===== src/rtl/fetch_pkg.sv =====
// fetch_pkg: shared types and helpers for the instruction-fetch stage.
package fetch_pkg;
    localparam logic [31:0] NOP = 32'h0;
    typedef struct packed {
        logic [31:0] pc;
        logic [31:0] instr;
    } fetch_entry_t;
    function automatic logic [63:0] jump_target(input logic [63:0] pcplus4, input logic [27:0] pcj);
        return {pcplus4[63:28], pcj};
    endfunction
endpackage


===== src/rtl/fetch_if.sv =====
// fetch_if: instruction-memory request/response handshake.
interface fetch_if #(parameter int XLEN = 32) ();
    logic req_valid, req_ready, rsp_valid;
    logic [XLEN-1:0] req_addr, rsp_data;
    modport master(output req_valid, req_addr, input req_ready, rsp_valid, rsp_data);
    modport slave(input req_valid, req_addr, output req_ready, rsp_valid, rsp_data);
endinterface


===== src/rtl/fetch_queue.sv =====
// fetch_queue: prefetch FIFO with wrap-bit pointers and a flush.
module fetch_queue
    import fetch_pkg::*;
#(
    parameter int QDEPTH = 4,
    parameter type T = fetch_entry_t
) (
    input  logic CLK,
    input  logic reset,
    input  logic push,
    input  logic pop,
    input  logic flush,
    input  T din,
    output T dout,
    output logic [$clog2(QDEPTH):0] count,
    output logic empty,
    output logic full
);
    localparam int AW = $clog2(QDEPTH);
    T mem [QDEPTH];
    logic [AW:0] wp, rp;
    always_ff @(posedge CLK) begin
        wp <= (reset || flush) ? '0 : wp + (AW+1)'(push);
        rp <= (reset || flush) ? '0 : rp + (AW+1)'(pop);
    end
    always_ff @(posedge CLK)
        if (push) mem[wp[AW-1:0]] <= din;
    assign count = wp - rp;
    assign empty = count == '0;
    assign full = count == (AW+1)'(QDEPTH);
    assign dout = mem[rp[AW-1:0]];
endmodule


===== src/rtl/fetch_unit.sv =====
// fetch_unit: fetch PC, credit-limited imem requests, prefetch queue and
// redirect handling that discards responses for abandoned requests.
module fetch_unit
    import fetch_pkg::*;
#(
    parameter int XLEN = 32,
    parameter logic [XLEN-1:0] RESET_PC = '0,
    parameter int QDEPTH = 4
) (
    input  logic CLK,
    input  logic reset,
    fetch_if.master imem,
    output logic [XLEN-1:0] InstrD,
    output logic [XLEN-1:0] PCD,
    output logic [XLEN-1:0] PCPlus4D,
    output logic ValidD,
    input  logic StallD,
    input  logic BranchD,
    input  logic [XLEN-1:0] PCBranchD,
    input  logic JumpD,
    input  logic [27:0] PCJD
);
    localparam int W = $clog2(QDEPTH) + 1;
    typedef struct packed {
        logic [XLEN-1:0] pc;
        logic [XLEN-1:0] instr;
    } entry_t;
    logic [XLEN-1:0] pc_f, pc_q, target;
    logic [W-1:0] inflight, drop, inflight_next, count;
    logic redirect, accept, drop_now, push, pop, empty, full;
    entry_t din, head;
    assign redirect = ValidD & (JumpD | BranchD);
    assign target = JumpD ? XLEN'(jump_target(64'(PCPlus4D), PCJD)) : PCBranchD;
    // queued plus outstanding never exceeds QDEPTH, so pushes always fit
    assign imem.req_valid = !reset & !redirect & (int'(inflight) + int'(count) < QDEPTH);
    assign imem.req_addr = pc_f;
    assign accept = imem.req_valid & imem.req_ready;
    assign drop_now = imem.rsp_valid & (drop != '0);
    assign push = imem.rsp_valid & !drop_now & !redirect;
    assign pop = ValidD & !StallD & !redirect;
    assign inflight_next = inflight + W'(accept) - W'(imem.rsp_valid);
    assign din = '{pc: pc_q, instr: imem.rsp_data};
    // drop is always zero when a redirect fires (queue stays empty while
    // draining), so every request still outstanding becomes stale
    always_ff @(posedge CLK) begin
        inflight <= reset ? '0 : inflight_next;
        drop <= reset ? '0 : redirect ? inflight_next : drop - W'(drop_now);
        pc_f <= reset ? RESET_PC : redirect ? target : accept ? pc_f + XLEN'(4) : pc_f;
        pc_q <= reset ? RESET_PC : redirect ? target : push ? pc_q + XLEN'(4) : pc_q;
    end
    fetch_queue #(.QDEPTH(QDEPTH), .T(entry_t)) q (
        .CLK(CLK), .reset(reset), .push(push), .pop(pop), .flush(redirect),
        .din(din), .dout(head), .count(count), .empty(empty), .full(full)
    );
    assert property (@(posedge CLK) disable iff (reset) !(push && full && !pop));
    assign ValidD = !empty;
    assign PCD = head.pc;
    assign InstrD = head.instr;
    assign PCPlus4D = PCD + XLEN'(4);
endmodule


===== src/flat_wrapper.sv =====
// flat-port wrapper written by rule: the top's interface ports become plain ports
module fetch_unit_flat import fetch_pkg::*;
#(
    parameter int XLEN = 32,
    parameter logic [XLEN-1:0] RESET_PC = '0,
    parameter int QDEPTH = 4
)
  (CLK, reset, InstrD, PCD, PCPlus4D, ValidD, StallD, BranchD, PCBranchD, JumpD, PCJD, imem_req_valid, imem_req_addr, imem_req_ready, imem_rsp_valid, imem_rsp_data);
  fetch_if #(.XLEN(XLEN)) imem_i ();
  input  logic CLK;
  input  logic reset;
  output logic [XLEN-1:0] InstrD;
  output logic [XLEN-1:0] PCD;
  output logic [XLEN-1:0] PCPlus4D;
  output logic ValidD;
  input  logic StallD;
  input  logic BranchD;
  input  logic [XLEN-1:0] PCBranchD;
  input  logic JumpD;
  input  logic [27:0] PCJD;
  output wire logic [$bits(imem_i.req_valid)-1:0] imem_req_valid;
  output wire logic [$bits(imem_i.req_addr)-1:0] imem_req_addr;
  input wire logic [$bits(imem_i.req_ready)-1:0] imem_req_ready;
  input wire logic [$bits(imem_i.rsp_valid)-1:0] imem_rsp_valid;
  input wire logic [$bits(imem_i.rsp_data)-1:0] imem_rsp_data;
  assign imem_req_valid = imem_i.req_valid;
  assign imem_req_addr = imem_i.req_addr;
  assign imem_i.req_ready = imem_req_ready;
  assign imem_i.rsp_valid = imem_rsp_valid;
  assign imem_i.rsp_data = imem_rsp_data;
  fetch_unit #(.XLEN(XLEN), .RESET_PC(RESET_PC), .QDEPTH(QDEPTH)) u_core (.CLK(CLK), .reset(reset), .imem(imem_i), .InstrD(InstrD), .PCD(PCD), .PCPlus4D(PCPlus4D), .ValidD(ValidD), .StallD(StallD), .BranchD(BranchD), .PCBranchD(PCBranchD), .JumpD(JumpD), .PCJD(PCJD));
endmodule

===== config.mk =====
export PLATFORM = ihp-sg13g2
export DESIGN_NAME = fetch_unit_flat
export DESIGN_NICKNAME = d
export VERILOG_FILES = /design/src/rtl/fetch_pkg.sv /design/src/rtl/fetch_if.sv /design/src/rtl/fetch_queue.sv /design/src/rtl/fetch_unit.sv /design/src/flat_wrapper.sv
export SDC_FILE = /design/constraint.sdc
export NUM_CORES = 1
export LEC_CHECK = 0
export BUFFER_PORTS_ARGS = -buffer_cell sg13g2_buf_4
export CAP_MARGIN = 30
export CELL_PAD_IN_SITES_DETAIL_PLACEMENT = 0
export CELL_PAD_IN_SITES_GLOBAL_PLACEMENT = 1
export CORE_MARGIN = 35
export CORE_UTILIZATION = 53
export DETAILED_ROUTE_END_ITERATION = 10
export GPL_ROUTABILITY_DRIVEN = 0
export PLACE_DENSITY_LB_ADDON = 0.1
export SYNTH_ARGS = -nofsm -noshare
export SYNTH_HDL_FRONTEND = slang
export SYNTH_SLANG_ARGS = --single-unit
export TNS_END_PERCENT = 30

===== constraint.sdc =====
create_clock -name CLK -period 6.5 [get_ports CLK]
set_input_delay 1.95 -clock CLK [delete_from_list [all_inputs] [get_ports CLK]]
set_output_delay 1.95 -clock CLK [all_outputs]
set_load 0.02 [all_outputs]

# Word-level counts from Yosys, hierarchy flattened
# Memories as Yosys holds them, arrays and structs flattened. A register that Yosys moved wholly into a read port is not among the register bits.
# Cells that the tools add are included.
dict set report op_classes {
  addsub 10
  multipliers 0
  div_mod_pow 0
  order_cmp 1
  eq_ne 0
  n_shift 0
  n_mux 9
  n_bitwise 10
  reduce_logical 10
}
# op count
set ops {}
lappend ops {{$mux 32} 5}
lappend ops {{$add 32x3->32 const B} 3}
lappend ops {{$lt 32x4->1 const B} 1}
lappend ops {{$add 3x1->3} 3}
lappend ops {{$and 1x1->1} 9}
lappend ops {{$sub 3x1->3} 2}
lappend ops {{$logic_not 1->1} 5}
lappend ops {{$add 3x3->4} 1}
lappend ops {{$reduce_bool 2->1} 2}
lappend ops {{$logic_not 3->1} 1}
lappend ops {{$mux 3} 1}
lappend ops {{$reduce_bool 3->1} 1}
lappend ops {{$sub 3x3->3} 1}
lappend ops {{$mux 1} 2}
lappend ops {{$mux 2} 1}
lappend ops {{$logic_or 1x1->1} 1}
lappend ops {{$or 1x1->1} 1}
dict set report totals {
  ff_bits 76
  latch_bits 0
  ramBits 256
  mem_bits_ro 0
  in_bits 99
  output_inout_bits 130
  elab_cells 47
  memories 1
}
# name depth width read_ports rd_ports_with_merged_regs wr line_no
set mem_list {}
lappend mem_list {u_core.q.mem 4 64 1 1 1 fetch_queue.sv:20} ;# T mem [QDEPTH];

# Depth between registers and ports, before layout
# Gate-level depths: netlist of run 1.
dict set report logic_depth {
  depth_word 11
  depth_mapped 13
  ltp_nobuf 8
}

# Cells and area by module
# Synthesis of run 1 repeated with hierarchy kept, for this count alone.
dict set report unflattened {
  cells_unflattened 1351
  area_unflattened_um2 31111.4
}
# module instances cells_per_inst area_per_inst_um2 seq_area_each_um2
set by_module_without_submodules {}
lappend by_module_without_submodules {fetch_queue 1 665 21676.6 12835.1}
lappend by_module_without_submodules {fetch_unit 1 686 9434.8 3331.2}

# Worst setup path before layout of run 1
# No wires, ideal clock.
dict set report synth_timing {
  path_type {input-to-output}
  start {input port JumpD}
  end {output port imem_req_valid}
  arrival_time_ns 3.052
  t_required_ns 4.550
  setup_slack_ns 1.498
  cell_stages 9
  path_buffers 5
  path_cell_list {buf_1 > or2_1 > buf_1 > nand2_1 > buf_2 > buf_1 > buf_1 > nand2_1 > nor2_1}
}
dict set report synth_via {
  elab_chain_len 5
}
# element line_no
set synth_lines {}
lappend synth_lines {{start: declaration} flat_wrapper.sv:19} ;# input logic JumpD;
lappend synth_lines {{$or 1x1->1} fetch_unit.sv:32} ;# assign redirect = ValidD & (JumpD | BranchD);
lappend synth_lines {{$and 1x1->1} fetch_unit.sv:32}
lappend synth_lines {{$logic_not 1->1} fetch_unit.sv:35} ;# assign imem.req_valid = !reset & !redirect & (int'(inflight) + int'(count) < QDEPTH);
lappend synth_lines {{$and 1x1->1 (2 in series)} fetch_unit.sv:35}
lappend synth_lines {{end: declaration} flat_wrapper.sv:21} ;# output wire logic [$bits(imem_i.req_valid)-1:0] imem_req_valid;
# Every way passes these cells.

==> key figures, run 1 <==
Outcome
  • Status: finished clean

Timing
  • Final clock skew: 0.0141 ns
  • Post-route clock period utilization: 78.0%
  • Peak clock frequency supported by timing: 0.197 GHz
  • Setup tns final: 0 ns
  • Endpoints failing hold: 0
  • Pins over their fanout limit: 0
  • RSZ-0062 raised after global routing: no
  • Fin Hold WS: 0.299 ns
  • Total setup violations reported at the end of the flow: 0
  • Post-route minimum period: 5.07 ns
  • Slew at the pin closest to its max-slew limit: 1.23 ns
  • Number of pins with negative max-slew slack in the final report: 0
  • Worst slew margin relative to its limit: 50.8%

CTS
  • Post-CTS Hold Fix Bufs: 0
  • Clock tree from TritonCTS: built
  • Post-CTS resize count: 0
  • Insertion delay to the later sink of the worst-skew pair: 0.32 ns
  • Setup repair bufs after CTS: 0
  • Number of sinks handled by clock tree synthesis: 330
  • Number of clock buffers inserted by TritonCTS: 51
  • Number of H-tree levels: 3
  • Root buffer cell: buf_8
  • Maximum clock path buffer count: 3
  • Clock transition at path regs: 0.02 ns

Worst hold path
  • Hold WC Path Type: register to register
  • Hold path depth: 2

Detailed routing
  • Detailed-route via count: 10800
  • DR pass1 iterations: 4
  • Number of DRC violations after detailed routing: 0
  • Number of vias per cell after detailed routing: 5.73
  • Antenna-violating nets left: 0
  • Count of routing violations after the opening detailed-route iteration: 392
  • Routed length per instance: 31.7 microns
  • Final Routed Wirelength: 59800 microns

Layout
  • Final Net Count: 1982
  • Number of antenna repair diodes: 0
  • Fill cell total of the finished layout: 2422
  • Area Overhead vs Synth: 26.3%
  • Share of cells above drive strength 1: 15.4%

Synthesis
  • Synth warnings: 1
  • Main flop type after synthesis: dfrbpq_1
  • Cell variety after synth: 32
  • Cell type with the highest aggregate area in the netlist: dfrbpq_1
  • Yosys reg bits: 330
  • Cell area after technology mapping: 0.0296 sq mm
  • Top post-synthesis cells by area: dfrbpq_1 55%, mux2_1 17%, mux4_1 8.2%
  • Portion of synthesized cell area occupied by the leading cell type: 54.6%
  • Mean Syn Cell Area: 22.8 sq um
  • Sequential element share of the synthesized area: 54.6%
  • Cell count after synthesis: 1297

Critical path
  • Critical path endpoint category: output pin
  • Maximum fanout along the worst path: 7
  • Critical path's slowest cell: dfrbpq_1
  • Count of cells along the worst register-to-register path: 9
  • Kind of critical path: register to output pin
  • Crit path cell chain: buf_2, buf_1, buf_1, mux4_1, nand3_1, nor3_1, and3_1, nand4_1, nor2_2, nand3_1, xnor2_1, buf_4
  • Crit path DAT: 3.12 ns
  • Top delay family on crit path: simple AND/OR/NAND/NOR gates
  • Buffer and inverter count on the worst path: 4
  • Data required time of the worst path: 4.55 ns
  • Maximum cell stage delay along the critical path: 0.36 ns
  • Startpoint type of the worst setup path: register
  • Crit. path cell count: 12

Floorplan
  • Well tap count: 0
  • Die X-Extent: 306 microns
  • Core ar.: 0.0545 sq mm
  • Std cell rows: 61
  • Initial Util: 54.4%
  • Die height: 306 microns
  • Count of pins on the block boundary: 229
  • Die Area: 0.0939 sq mm

Global route
  • First-pass GRT wire length: 89100 microns
  • Pin count of the biggest net entering global routing: 9
  • Number of antenna violations at the first check in global routing: 0
  • Overflow after GRT: 0
  • Via count of the first global-routing pass: 11900
  • Aggregate global-route resource usage: 8.13%

Placement
  • Detail Placement HPWL: 48300 microns
  • Number of buffers inserted by port buffering: 228

Power and ir drop
  • Leak pwr: 1.34 uW
  • Peak supply drop: 8100 uV
  • PnR Total Power: 7720 uW
  • Power density normalized to cell area: 206 mW/mm^2

Run
  • Max capacitance violation total: 0
-- power breakdown --
part           switching (uW)  internal (uW)
combinational             853           1030
clock                     600           1190
sequential                326           3720
total                    1780           5940
-- cells in the mapped netlist (10+ instances only) --
library cell	instances
a21o_1	19
nand2b_1	17
nand4_1	23
nor2_1	50
nand3_1	28
xor2_1	32
a21oi_1	82
dfrbpq_1	330
mux2_1	272
buf_1	106
buf_2	10
and2_1	17
inv_1	27
and3_1	14
o21ai_1	43
mux4_1	64
and4_1	10
xnor2_1	46
nor3_1	28
nand2_1	44
-- routing by layer --
| metal | vias up | global-route usage (%) | wire length [microns] |
|---|---|---|---|
| Metal4 | 0 | 0.291 | 983 |
| Metal5 | - | 0 | 0 |
| Metal2 | 4927 | 17.9 | 29600 |
| Metal1 | 5791 | - | - |
| Metal3 | 108 | 14.6 | 29200 |
-- layout by cell type (no fill, tap or decap) --
| cell type | instances |
|---|---|
| mux4_1 | 64 |
| nor4_1 | 7 |
| o21ai_1 | 43 |
| nand2b_1 | 17 |
| buf_2 | 2 |
| mux2_1 | 272 |
| buf_4 | 228 |
| nor2_2 | 1 |
| or2_1 | 7 |
| a221oi_1 | 1 |
| and3_1 | 14 |
| or4_1 | 2 |
| a21o_1 | 19 |
| nand3_1 | 28 |
| nand2_1 | 44 |
| dfrbpq_1 | 330 |
| buf_1 | 97 |
| nor2b_1 | 5 |
| and4_1 | 10 |
| xor2_1 | 32 |
| and2_1 | 17 |
| inv_1 | 27 |
| nor2_1 | 50 |
| buf_16 | 49 |
| nor3_2 | 2 |
| a21oi_1 | 82 |
| or3_1 | 2 |
| xnor2_1 | 46 |
| buf_8 | 9 |
| nand4_1 | 23 |
| tiehi | 330 |
| nor3_1 | 28 |
-- cell families (layout without fill, tap and decap cells) --
| kind of cell | after synthesis | after routing | share of synthesized area [%] |
|---|---|---|---|
| AO/OA/AOI/OAI | 145 | 145 | 4.69 |
| XOR/XNOR | 78 | 78 | 3.82 |
| buffers and inverters | 150 | 412 | 4.04 |
| flip-flops | 330 | 330 | 54.6 |
| multiplexers | 336 | 336 | 24.9 |
| other | 1 | 330 | 0.0245 |
| AND/OR/NAND/NOR | 257 | 257 | 7.95 |
-- through the flow --
| step | area [sq um] | utilization (%) | instances | setup slack, ns |
|---|---|---|---|---|
| floorplan | 32000 | - | 1626 | 1.50 |
| global placement | 35000 | 64.3 | 1830 | 1.74 |
| detailed placement | 35000 | 64.3 | 1830 | 1.70 |
| CTS | 37400 | 68.7 | 1888 | 1.34 |
| global route | 37400 | 68.7 | 1888 | 1.10 |
| finish | 37400 | 68.7 | 1888 | 1.43 |
-- path summary, 6_finish.rpt --
path,endpoint,slack [ns],startpoint
hold / removal,u_core.q.mem[3][47]$_DFFE_PP_,0.30,u_core.q.mem[3][47]$_DFFE_PP_
hold reg to reg,u_core.q.mem[3][47]$_DFFE_PP_,0.30,u_core.q.mem[3][47]$_DFFE_PP_
setup / recovery,PCPlus4D[26],1.43,u_core.q.rp[0]$_SDFF_PP0_
setup reg to reg,u_core.q.mem[1][31]$_DFFE_PP_,3.15,u_core.q.rp[0]$_SDFF_PP0_
-- cell type report --
type,instances,area (sq um),share of cell area [%]
flip-flops and latches,330,16200,43.2
clock buffers,58,2430,6.51
inverters,27,147,0.393
tie cells,330,2400,6.40
repair buffers,327,4030,10.8
multi-input cells,816,12300,32.7
-- sequential cells by signal (all words and copies together), names as in the netlist --
name / count
u_core.drop: 3
u_core.imem.req_addr: 31
u_core.inflight: 3
u_core.pc_q: 31
u_core.q.mem: 256
u_core.q.rp: 3
u_core.q.wp: 3
-- tightest hold or removal path: stages, from the launching register on --
cell and delay [ns]:
dfrbpq_1 0.18, nand2_1 0.04, o21ai_1 0.04
Note: power is estimated with default switching activity, not from simulation.
==> run 2, diff against run 1 <==
--- a/config.mk
+++ b/config.mk
@@ -5,12 +5,13 @@
 export SDC_FILE = /design/constraint.sdc
 export NUM_CORES = 1
 export LEC_CHECK = 0
+export ABC_AREA = 1
 export BUFFER_PORTS_ARGS = -buffer_cell sg13g2_buf_4
 export CAP_MARGIN = 30
 export CELL_PAD_IN_SITES_DETAIL_PLACEMENT = 0
 export CELL_PAD_IN_SITES_GLOBAL_PLACEMENT = 1
 export CORE_MARGIN = 35
-export CORE_UTILIZATION = 53
+export CORE_UTILIZATION = 46
 export DETAILED_ROUTE_END_ITERATION = 10
 export GPL_ROUTABILITY_DRIVEN = 0
 export PLACE_DENSITY_LB_ADDON = 0.1
==> constraint.sdc (replaced) <==
create_clock -name CLK -period 4.7 [get_ports CLK]
set_input_delay 1.41 -clock CLK [delete_from_list [all_inputs] [get_ports CLK]]
set_output_delay 1.41 -clock CLK [all_outputs]
set_load 0.02 [all_outputs]
==> run 2 against run 1 <==
Total power rose by 45%. Clock skew up 0.0025 ns. Synthesized cell count increased by 61%. Final area increased by 5.0%. Critical endpoint is now PCPlus4D[31].
==> key figures, run 2 <==
Critical path
  • Most numerous cell on the critical path: buf_1
  • Critical path endpoint category: output pin
  • Crit path DAT: 3.04 ns (-0.08 ns)
  • Data required time of the worst path: 3.29 ns (-1.26 ns)
  • Kind of critical path: register to output pin
  • Startpoint type of the worst setup path: register
  • Critical path's slowest cell: dfrbpq_2
  • Crit path cell chain: buf_1, buf_1, buf_2, buf_1, buf_2, buf_2, buf_1, buf_1, buf_1, a21oi_1, o21ai_1, nand2_1, nor2_1, and2_1, nand4_1, and2_1, inv_1, buf_4
  • Maximum cell stage delay along the critical path: 0.27 ns (-0.09 ns)
  • Maximum fanout along the worst path: 8 (+1)
  • Worst R2R Setup Slack: 1.41 ns (-1.74 ns)
  • Count of cells along the worst register-to-register path: 19 (+10)

Timing
  • Slew at the pin closest to its max-slew limit: 0.500 ns (-0.733 ns)
  • Worst slew margin relative to its limit: 80.1% (+29 points)
  • Post-route minimum period: 4.45 ns
  • Setup tns final: 0 ns (unchanged)
  • Final critical-path setup slack: 0.254 ns (-1.17 ns)
  • Post-route clock period utilization: 94.6%
  • Total setup violations reported at the end of the flow: 0 (unchanged)
  • Pins over their fanout limit: 0 (unchanged)
  • Peak clock frequency supported by timing: 0.225 GHz
  • Final clock skew: 0.0166 ns (+0.00254 ns)
  • Number of pins with negative max-slew slack in the final report: 0 (unchanged)
  • Endpoints failing hold: 0 (unchanged)

Synthesis
  • Cell area after technology mapping: 0.0313 sq mm (+5.5%)
  • Most frequently used cell type in the post-synthesis netlist: nand2_1
  • Top post-synthesis cells by area: dfrbpq_1 52%, nand2_1 12%, o21ai_1 9.2%
  • Cell count after synthesis: 2087 (+61%)
  • Sequential element share of the synthesized area: 51.7% (-2.8 points)
  • Portion of synthesized cell area occupied by the leading cell type: 51.7% (-2.8 points)
  • Synth warnings: 1 (unchanged)
  • Yosys reg bits: 330 (unchanged)
  • Top cell types by occurrence after synthesis: 518 x nand2_1, 330 x dfrbpq_1, 316 x o21ai_1
  • Mean Syn Cell Area: 15.0 sq um (-34%)
  • Cell type with the highest aggregate area in the netlist: dfrbpq_1
  • Cell variety after synth: 33 (+3.1%)
  • Main flop type after synthesis: dfrbpq_1

Global route
  • Via count of the first global-routing pass: 15500 (+30%)
  • Overflow after GRT: 0 (unchanged)
  • Aggregate global-route resource usage: 8.13% (about the same)
  • Pin count of the biggest net entering global routing: 9 (unchanged)
  • First-pass GRT wire length: 106000 microns (+18%)
  • Number of antenna violations at the first check in global routing: 0 (unchanged)

Layout
  • Commonest cells after routing, fill and taps aside: 518 x nand2_1, 330 x tiehi, 328 x dfrbpq_1, 316 x o21ai_1, 233 x buf_4
  • Area Overhead vs Synth: 25.7%
  • Final Net Count: 2836 (+43%)
  • Flip-flop count of the largest register after layout: 256 (unchanged)
  • Most common cell after layout, fill and taps aside: nand2_1
  • Number of antenna repair diodes: 0 (unchanged)
  • Count of non-filler cells in the finished layout: 2742 (+45%)
  • Share of cells above drive strength 1: 12.9% (-2.5 points)

Floorplan
  • Well tap count: 0 (unchanged)
  • Core ar.: 0.0669 sq mm (+23%)
  • Die Area: 0.109 sq mm (+16%)
  • Initial Util: 46.7% (-7.7 points)
  • Die height: 331 microns (+7.9%)
  • Die X-Extent: 331 microns (+7.9%)
  • Count of pins on the block boundary: 229 (unchanged)
  • Std cell rows: 68 (+11%)

Detailed routing
  • Detailed-route via count: 15100 (+40%)
  • Routed length on Metal2: 36000 microns (+21%)
  • Number of DRC violations after detailed routing: 0 (unchanged)
  • Final Routed Wirelength: 69600 microns (+16%)
  • Number of vias per cell after detailed routing: 5.52 (-3.8%)
  • Count of routing violations after the opening detailed-route iteration: 688 (+76%)
  • DR pass1 iterations: 5 (+1)
  • Total length of routed Metal4 wires: 1780 microns (+81%)
  • Routed length per instance: 25.4 microns (-20%)
  • Metal3 wire length: 31800 microns (+8.8%)
  • Antenna-violating nets left: 0 (unchanged)

Power and ir drop
  • Leak pwr: 1.95 uW (+46%)
  • PnR Total Power: 11200 uW (+45%)
  • Part of the power in registers: 49.0% (-3.4 points)
  • Net switching power: 3160 uW (+78%)
  • Power density normalized to cell area: 284 mW/mm^2 (+38%)
  • Relative contribution of combinational cells to total power: 28.6% (+4.2 points)
  • Peak supply drop: 6970 uV (-14%)
  • Portion of total power attributed to the clock network: 22.4% (-0.8 points)
  • Total internal power: 8000 uW (+35%)
  • Share of total power consumed by net switching: 28.3% (+5.3 points)

CTS
  • Number of H-tree levels: 3 (unchanged)
  • Insertion delay to the later sink of the worst-skew pair: 0.33 ns (about the same)
  • Number of clock buffers inserted by TritonCTS: 51 (unchanged)
  • Maximum clock path buffer count: 3 (unchanged)
  • Clock transition at path regs: 0.03 ns (about the same)
  • Root buffer cell: buf_8
  • Clock tree from TritonCTS: built
  • Number of sinks handled by clock tree synthesis: 330 (unchanged)

Run
  • Max capacitance violation total: 0 (unchanged)

Placement
  • Cell count after placement: 2673 (+46%)
  • Worst slack at placement: 0.0240 ns (-1.68 ns)
  • Number of buffers inserted by port buffering: 228 (unchanged)
  • Detail Placement HPWL: 56300 microns (+17%)

Worst hold path
  • Hold path depth: 2 (unchanged)
  • Hold WC Path Type: register to register

Outcome
  • Status: finished clean
## run 2: cell types whose count changed after synthesis, moves of 37 or more
cell,change
a21oi_1,+92
nand3_1,+55
inv_1,+131
nor2_1,+43
mux4_1,-64
a221oi_1,+37
a22oi_1,+41
o21ai_1,+273
nand2_1,+474
mux2_1,-271
## run 2: power groups by stage
stage,logic [uW],clock network (uW),registers (uW)
after floorplan,2040,0,5400
after global placement,3170,0,5490
after detailed placement,3220,0,5500
after CTS,3240,2530,5470
after global routing,3590,2630,5530
final,3190,2500,5470
## run 2: layout make-up
| class | instances | area, sq um |
|---|---|---|
| Clock buffer | 58 | 2430 |
| Fill cell | 3675 | 27600 |
| Inverter | 177 | 1070 |
| Multi-Input combinational cell | 1404 | 12300 |
| Sequential cell | 330 | 16200 |
| Tie cell | 330 | 2400 |
| Timing Repair Buffer | 443 | 4950 |
## run 2: repair_timing
item / in CTS / in global routing
resized for setup: 1 / 8
setup endpoints to repair: 9 / 7
hold buffers: 0 / 0
setup buffers: 4 / 7
pin swaps: 4 / 7
## run 2: cells by family after synthesis
family | share of synthesized area [%]
AO/OA/AOI/OAI | 17.5
XOR/XNOR | 1.53
buffers and inverters | 9.02
flip-flops | 51.7
multiplexers | 0.0581
other | 0.0232
AND/OR/NAND/NOR | 20.1
## run 2: metal layers
layer / global-route usage [%] / share of wire (%)
Metal4: 0.206 / 2.6
Metal5: 0 / 0.045
Metal3: 13.6 / 46
Metal2: 19.3 / 52
## run 2: metrics by stage
stage / hold WS, ns / cell area (sq um) / utilization, %
6_report: 0.287 / 39300 / 58.7
4_1_cts: 0.290 / 39200 / 58.6
5_1_grt: 0.298 / 39300 / 58.7
3_3_place_gp: 0.277 / 36700 / 54.9
2_1_floorplan: 0.268 / 33600 / -
3_5_place_dp: 0.281 / 36700 / 54.9
## run 2: path summary, 6_finish.rpt
kind                                 startpoint                                     to
setup reg to reg      u_core.q.rp[0]$_SDFF_PP0_  u_core.imem.req_addr[25]$_SDFFE_PP0P_
hold reg to reg   u_core.q.mem[2][28]$_DFFE_PP_          u_core.q.mem[2][28]$_DFFE_PP_
hold / removal    u_core.q.mem[2][28]$_DFFE_PP_          u_core.q.mem[2][28]$_DFFE_PP_
setup / recovery      u_core.q.rp[0]$_SDFF_PP0_                           PCPlus4D[31]
## run 2: critical path, delay by kind of cell (launching register included)
kind                   cells  cell delay [ns]
AOI/OAI and AO/OA          2             0.14
DFF                        1             0.27
and+or+nand+nor            5             0.61
buffers and inverters     11             1.68
==> run 3, diff against run 2 <==
--- a/config.mk
+++ b/config.mk
@@ -10,6 +10,7 @@
 export CAP_MARGIN = 30
 export CELL_PAD_IN_SITES_DETAIL_PLACEMENT = 0
 export CELL_PAD_IN_SITES_GLOBAL_PLACEMENT = 1
+export CORE_ASPECT_RATIO = 0.8
 export CORE_MARGIN = 35
 export CORE_UTILIZATION = 46
 export DETAILED_ROUTE_END_ITERATION = 10
==> run 3 against run 2 <==
Flip-flop and latch count is the same. Fmax shrank 1.6%. Via count shrank 0.89%. Wire length shrank 0.86%. Total power grew 1.7%.
==> key figures, run 3 (synthesized netlist as in run 2, its figures left out) <==
Floorplan
  • Std cell rows: 60 (-12%)
  • Well tap count: 0 (unchanged)
  • Die Area: 0.110 sq mm (+0.21%)
  • Core ar.: 0.0661 sq mm (-1.2%)
  • Initial Util: 47.3% (+0.56 points)
  • Count of pins on the block boundary: 229 (unchanged)
  • Die X-Extent: 361 microns (+9.3%)
  • Die height: 303 microns (-8.3%)

CTS
  • Number of H-tree levels: 3 (unchanged)
  • Post-CTS Hold Fix Bufs: 0 (unchanged)
  • Clock transition at path regs: 0.02 ns (about the same)
  • Number of clock buffers inserted by TritonCTS: 51 (unchanged)
  • Root buffer cell: buf_16
  • Maximum clock path buffer count: 3 (unchanged)
  • Insertion delay to the later sink of the worst-skew pair: 0.27 ns (-0.06 ns)
  • Number of sinks handled by clock tree synthesis: 330 (unchanged)
  • Clock tree from TritonCTS: built

Timing
  • Number of pins with negative max-slew slack in the final report: 0 (unchanged)
  • Peak clock frequency supported by timing: 0.221 GHz (-1.6%)
  • Pins over their fanout limit: 0 (unchanged)
  • Final clock skew: 0.00582 ns (-0.0108 ns)
  • Slew at the pin closest to its max-slew limit: 0.619 ns (+0.119 ns)
  • Worst slew margin relative to its limit: 75.3% (-4.8 points)
  • Total setup violations reported at the end of the flow: 0 (unchanged)
  • Endpoints failing hold: 0 (unchanged)
  • Setup tns final: 0 ns (unchanged)
  • Post-route clock period utilization: 96.1% (+1.6 points)
  • Post-route minimum period: 4.52 ns (+0.0734 ns)

Critical path
  • Critical path's slowest cell: dfrbpq_2
  • Critical path endpoint category: output pin
  • Crit path cell chain: buf_1, nand2_1, nand3_1, nand2_2, nor2_2, nand4_1, nor3_2, nand4_1, buf_2, nor3_2, nand4_1, buf_4, nor3_2, nand4_1, nor3_2, buf_2, buf_1, nand2_1, nor2_1, o21ai_1, inv_1, buf_4
  • Buffer and inverter count on the worst path: 7 (-4)
  • Startpoint type of the worst setup path: register
  • Crit path DAT: 3.11 ns (+0.07 ns)
  • Maximum cell stage delay along the critical path: 0.21 ns (-0.06 ns)
  • Kind of critical path: register to output pin
  • Maximum fanout along the worst path: 5 (-3)
  • Top delay family on crit path: simple AND/OR/NAND/NOR gates
  • Data required time of the worst path: 3.29 ns (about the same)

Worst hold path
  • Hold WC Path Type: register to register

Layout
  • Share of cells above drive strength 1: 12.9% (about the same)
  • Flip-flop count of the largest register after layout: 256 (unchanged)
  • Area Overhead vs Synth: 26.5%
  • Most common cell after layout, fill and taps aside: nand2_1
  • Count of non-filler cells in the finished layout: 2748 (+0.22%)
  • Final Net Count: 2842 (+0.21%)
  • Commonest cells after routing, fill and taps aside: 518 x nand2_1, 330 x tiehi, 329 x dfrbpq_1, 316 x o21ai_1, 234 x buf_4
  • Number of antenna repair diodes: 0 (unchanged)

Outcome
  • Status: finished clean

Detailed routing
  • Detailed-route via count: 15000 (-0.89%)
  • Routed length on Metal2: 39000 microns (+8.2%)
  • Antenna-violating nets left: 0 (unchanged)
  • Routed length per instance: 25.1 microns (-1.1%)
  • Final Routed Wirelength: 69000 microns (-0.86%)
  • Number of vias per cell after detailed routing: 5.46 (-1.1%)
  • Highest metal layer with signal wires: Metal4
  • Number of DRC violations after detailed routing: 0 (unchanged)
  • Total length of routed Metal4 wires: 829 microns (-53%)
  • Count of routing violations after the opening detailed-route iteration: 616 (-10%)
  • DR pass1 iterations: 4 (-1)
  • Metal3 wire length: 29200 microns (-8.1%)

Placement
  • Detail Placement HPWL: 55500 microns (-1.5%)
  • Number of buffers inserted by port buffering: 228 (unchanged)
  • Cell count after placement: 2671 (-0.075%)

Run
  • Max capacitance violation total: 0 (unchanged)

Global route
  • Number of antenna violations at the first check in global routing: 0 (unchanged)
  • Aggregate global-route resource usage: 7.95% (-0.18 points)
  • Pin count of the biggest net entering global routing: 9 (unchanged)
  • Via count of the first global-routing pass: 15500 (+0.10%)
  • First-pass GRT wire length: 106000 microns (+0.18%)
  • Overflow after GRT: 0 (unchanged)

Power and ir drop
  • Leak pwr: 1.88 uW (-3.4%)
  • Power density normalized to cell area: 287 mW/mm^2 (+1.0%)
  • Peak supply drop: 12000 uV (+72%)
-- run 3: changes by cell type in the layout (fill, tap and decap cells not counted) --
cell      change
and2_2        +1
dfrbpq_1      +1
buf_16        +9
and2_1        -1
buf_1         +5
dfrbpq_2      -1
buf_8         -9
buf_4         +1
-- run 3: worst min-delay path, stage by stage, from the launching register on --
cell and delay [ns]:
dfrbpq_1 0.17, nand2_1 0.04, o21ai_1 0.04
-- run 3: layer usage --
layer / track usage (%) / vias to the layer above
Metal1: - / 8104
Metal2: 19.8 / 6743
Metal3: 12.6 / 149
Metal4: 0.0378 / 0
Metal5: 0 / -
-- run 3: worst paths after layout --
kind | start | to | slack, ns | depth (start not counted)
worst min register to register | u_core.q.mem[3][55]$_DFFE_PP_ | u_core.q.mem[3][55]$_DFFE_PP_ | 0.29 | 2
worst max register to register | u_core.q.rp[0]$_SDFF_PP0_ | u_core.imem.req_addr[27]$_SDFFE_PP0P_ | 1.21 | 22
worst max-delay path | u_core.q.rp[0]$_SDFF_PP0_ | PCPlus4D[28] | 0.18 | 22
worst min-delay path | u_core.q.mem[3][55]$_DFFE_PP_ | u_core.q.mem[3][55]$_DFFE_PP_ | 0.29 | 2
-- run 3: per-stage QoR --
step | hold slack [ns] | utilization [%] | power [uW] | worst slack [ns] | cell area, sq um
4_1_cts | 0.289 | 59.6 | 11400 | 0.0331 | 39400
6_report | 0.287 | 59.8 | 11300 | 0.181 | 39500
3_5_place_dp | 0.282 | 55.6 | 8740 | -0.171 | 36700
2_1_floorplan | 0.268 | - | 7440 | 0.882 | 33600
3_3_place_gp | 0.278 | 55.6 | 8670 | -0.0212 | 36700
5_1_grt | 0.301 | 59.8 | 11900 | -0.0736 | 39500
-- run 3: repair_timing --
| action | CTS | global route |
|---|---|---|
| pin swaps | 5 | 10 |
| setup buffers | 5 | 14 |
| resized for setup | 1 | 6 |
| setup endpoints to repair | 10 | 9 |
-- run 3: power by group --
part,switching (uW),internal [uW],total (uW)
Sequential,337,5120,5460
Combinational,1960,1260,3220
Clock,874,1790,2670
-- run 3: cell type report --
cell class                 count  area [sq um]
sequential                   330         16200
multi-input combinational   1404         12300
timing repair buffer         449          5000
fill                        3625         26500
clock buffer                  58          2630
inverter                     177          1070
tie                          330          2400
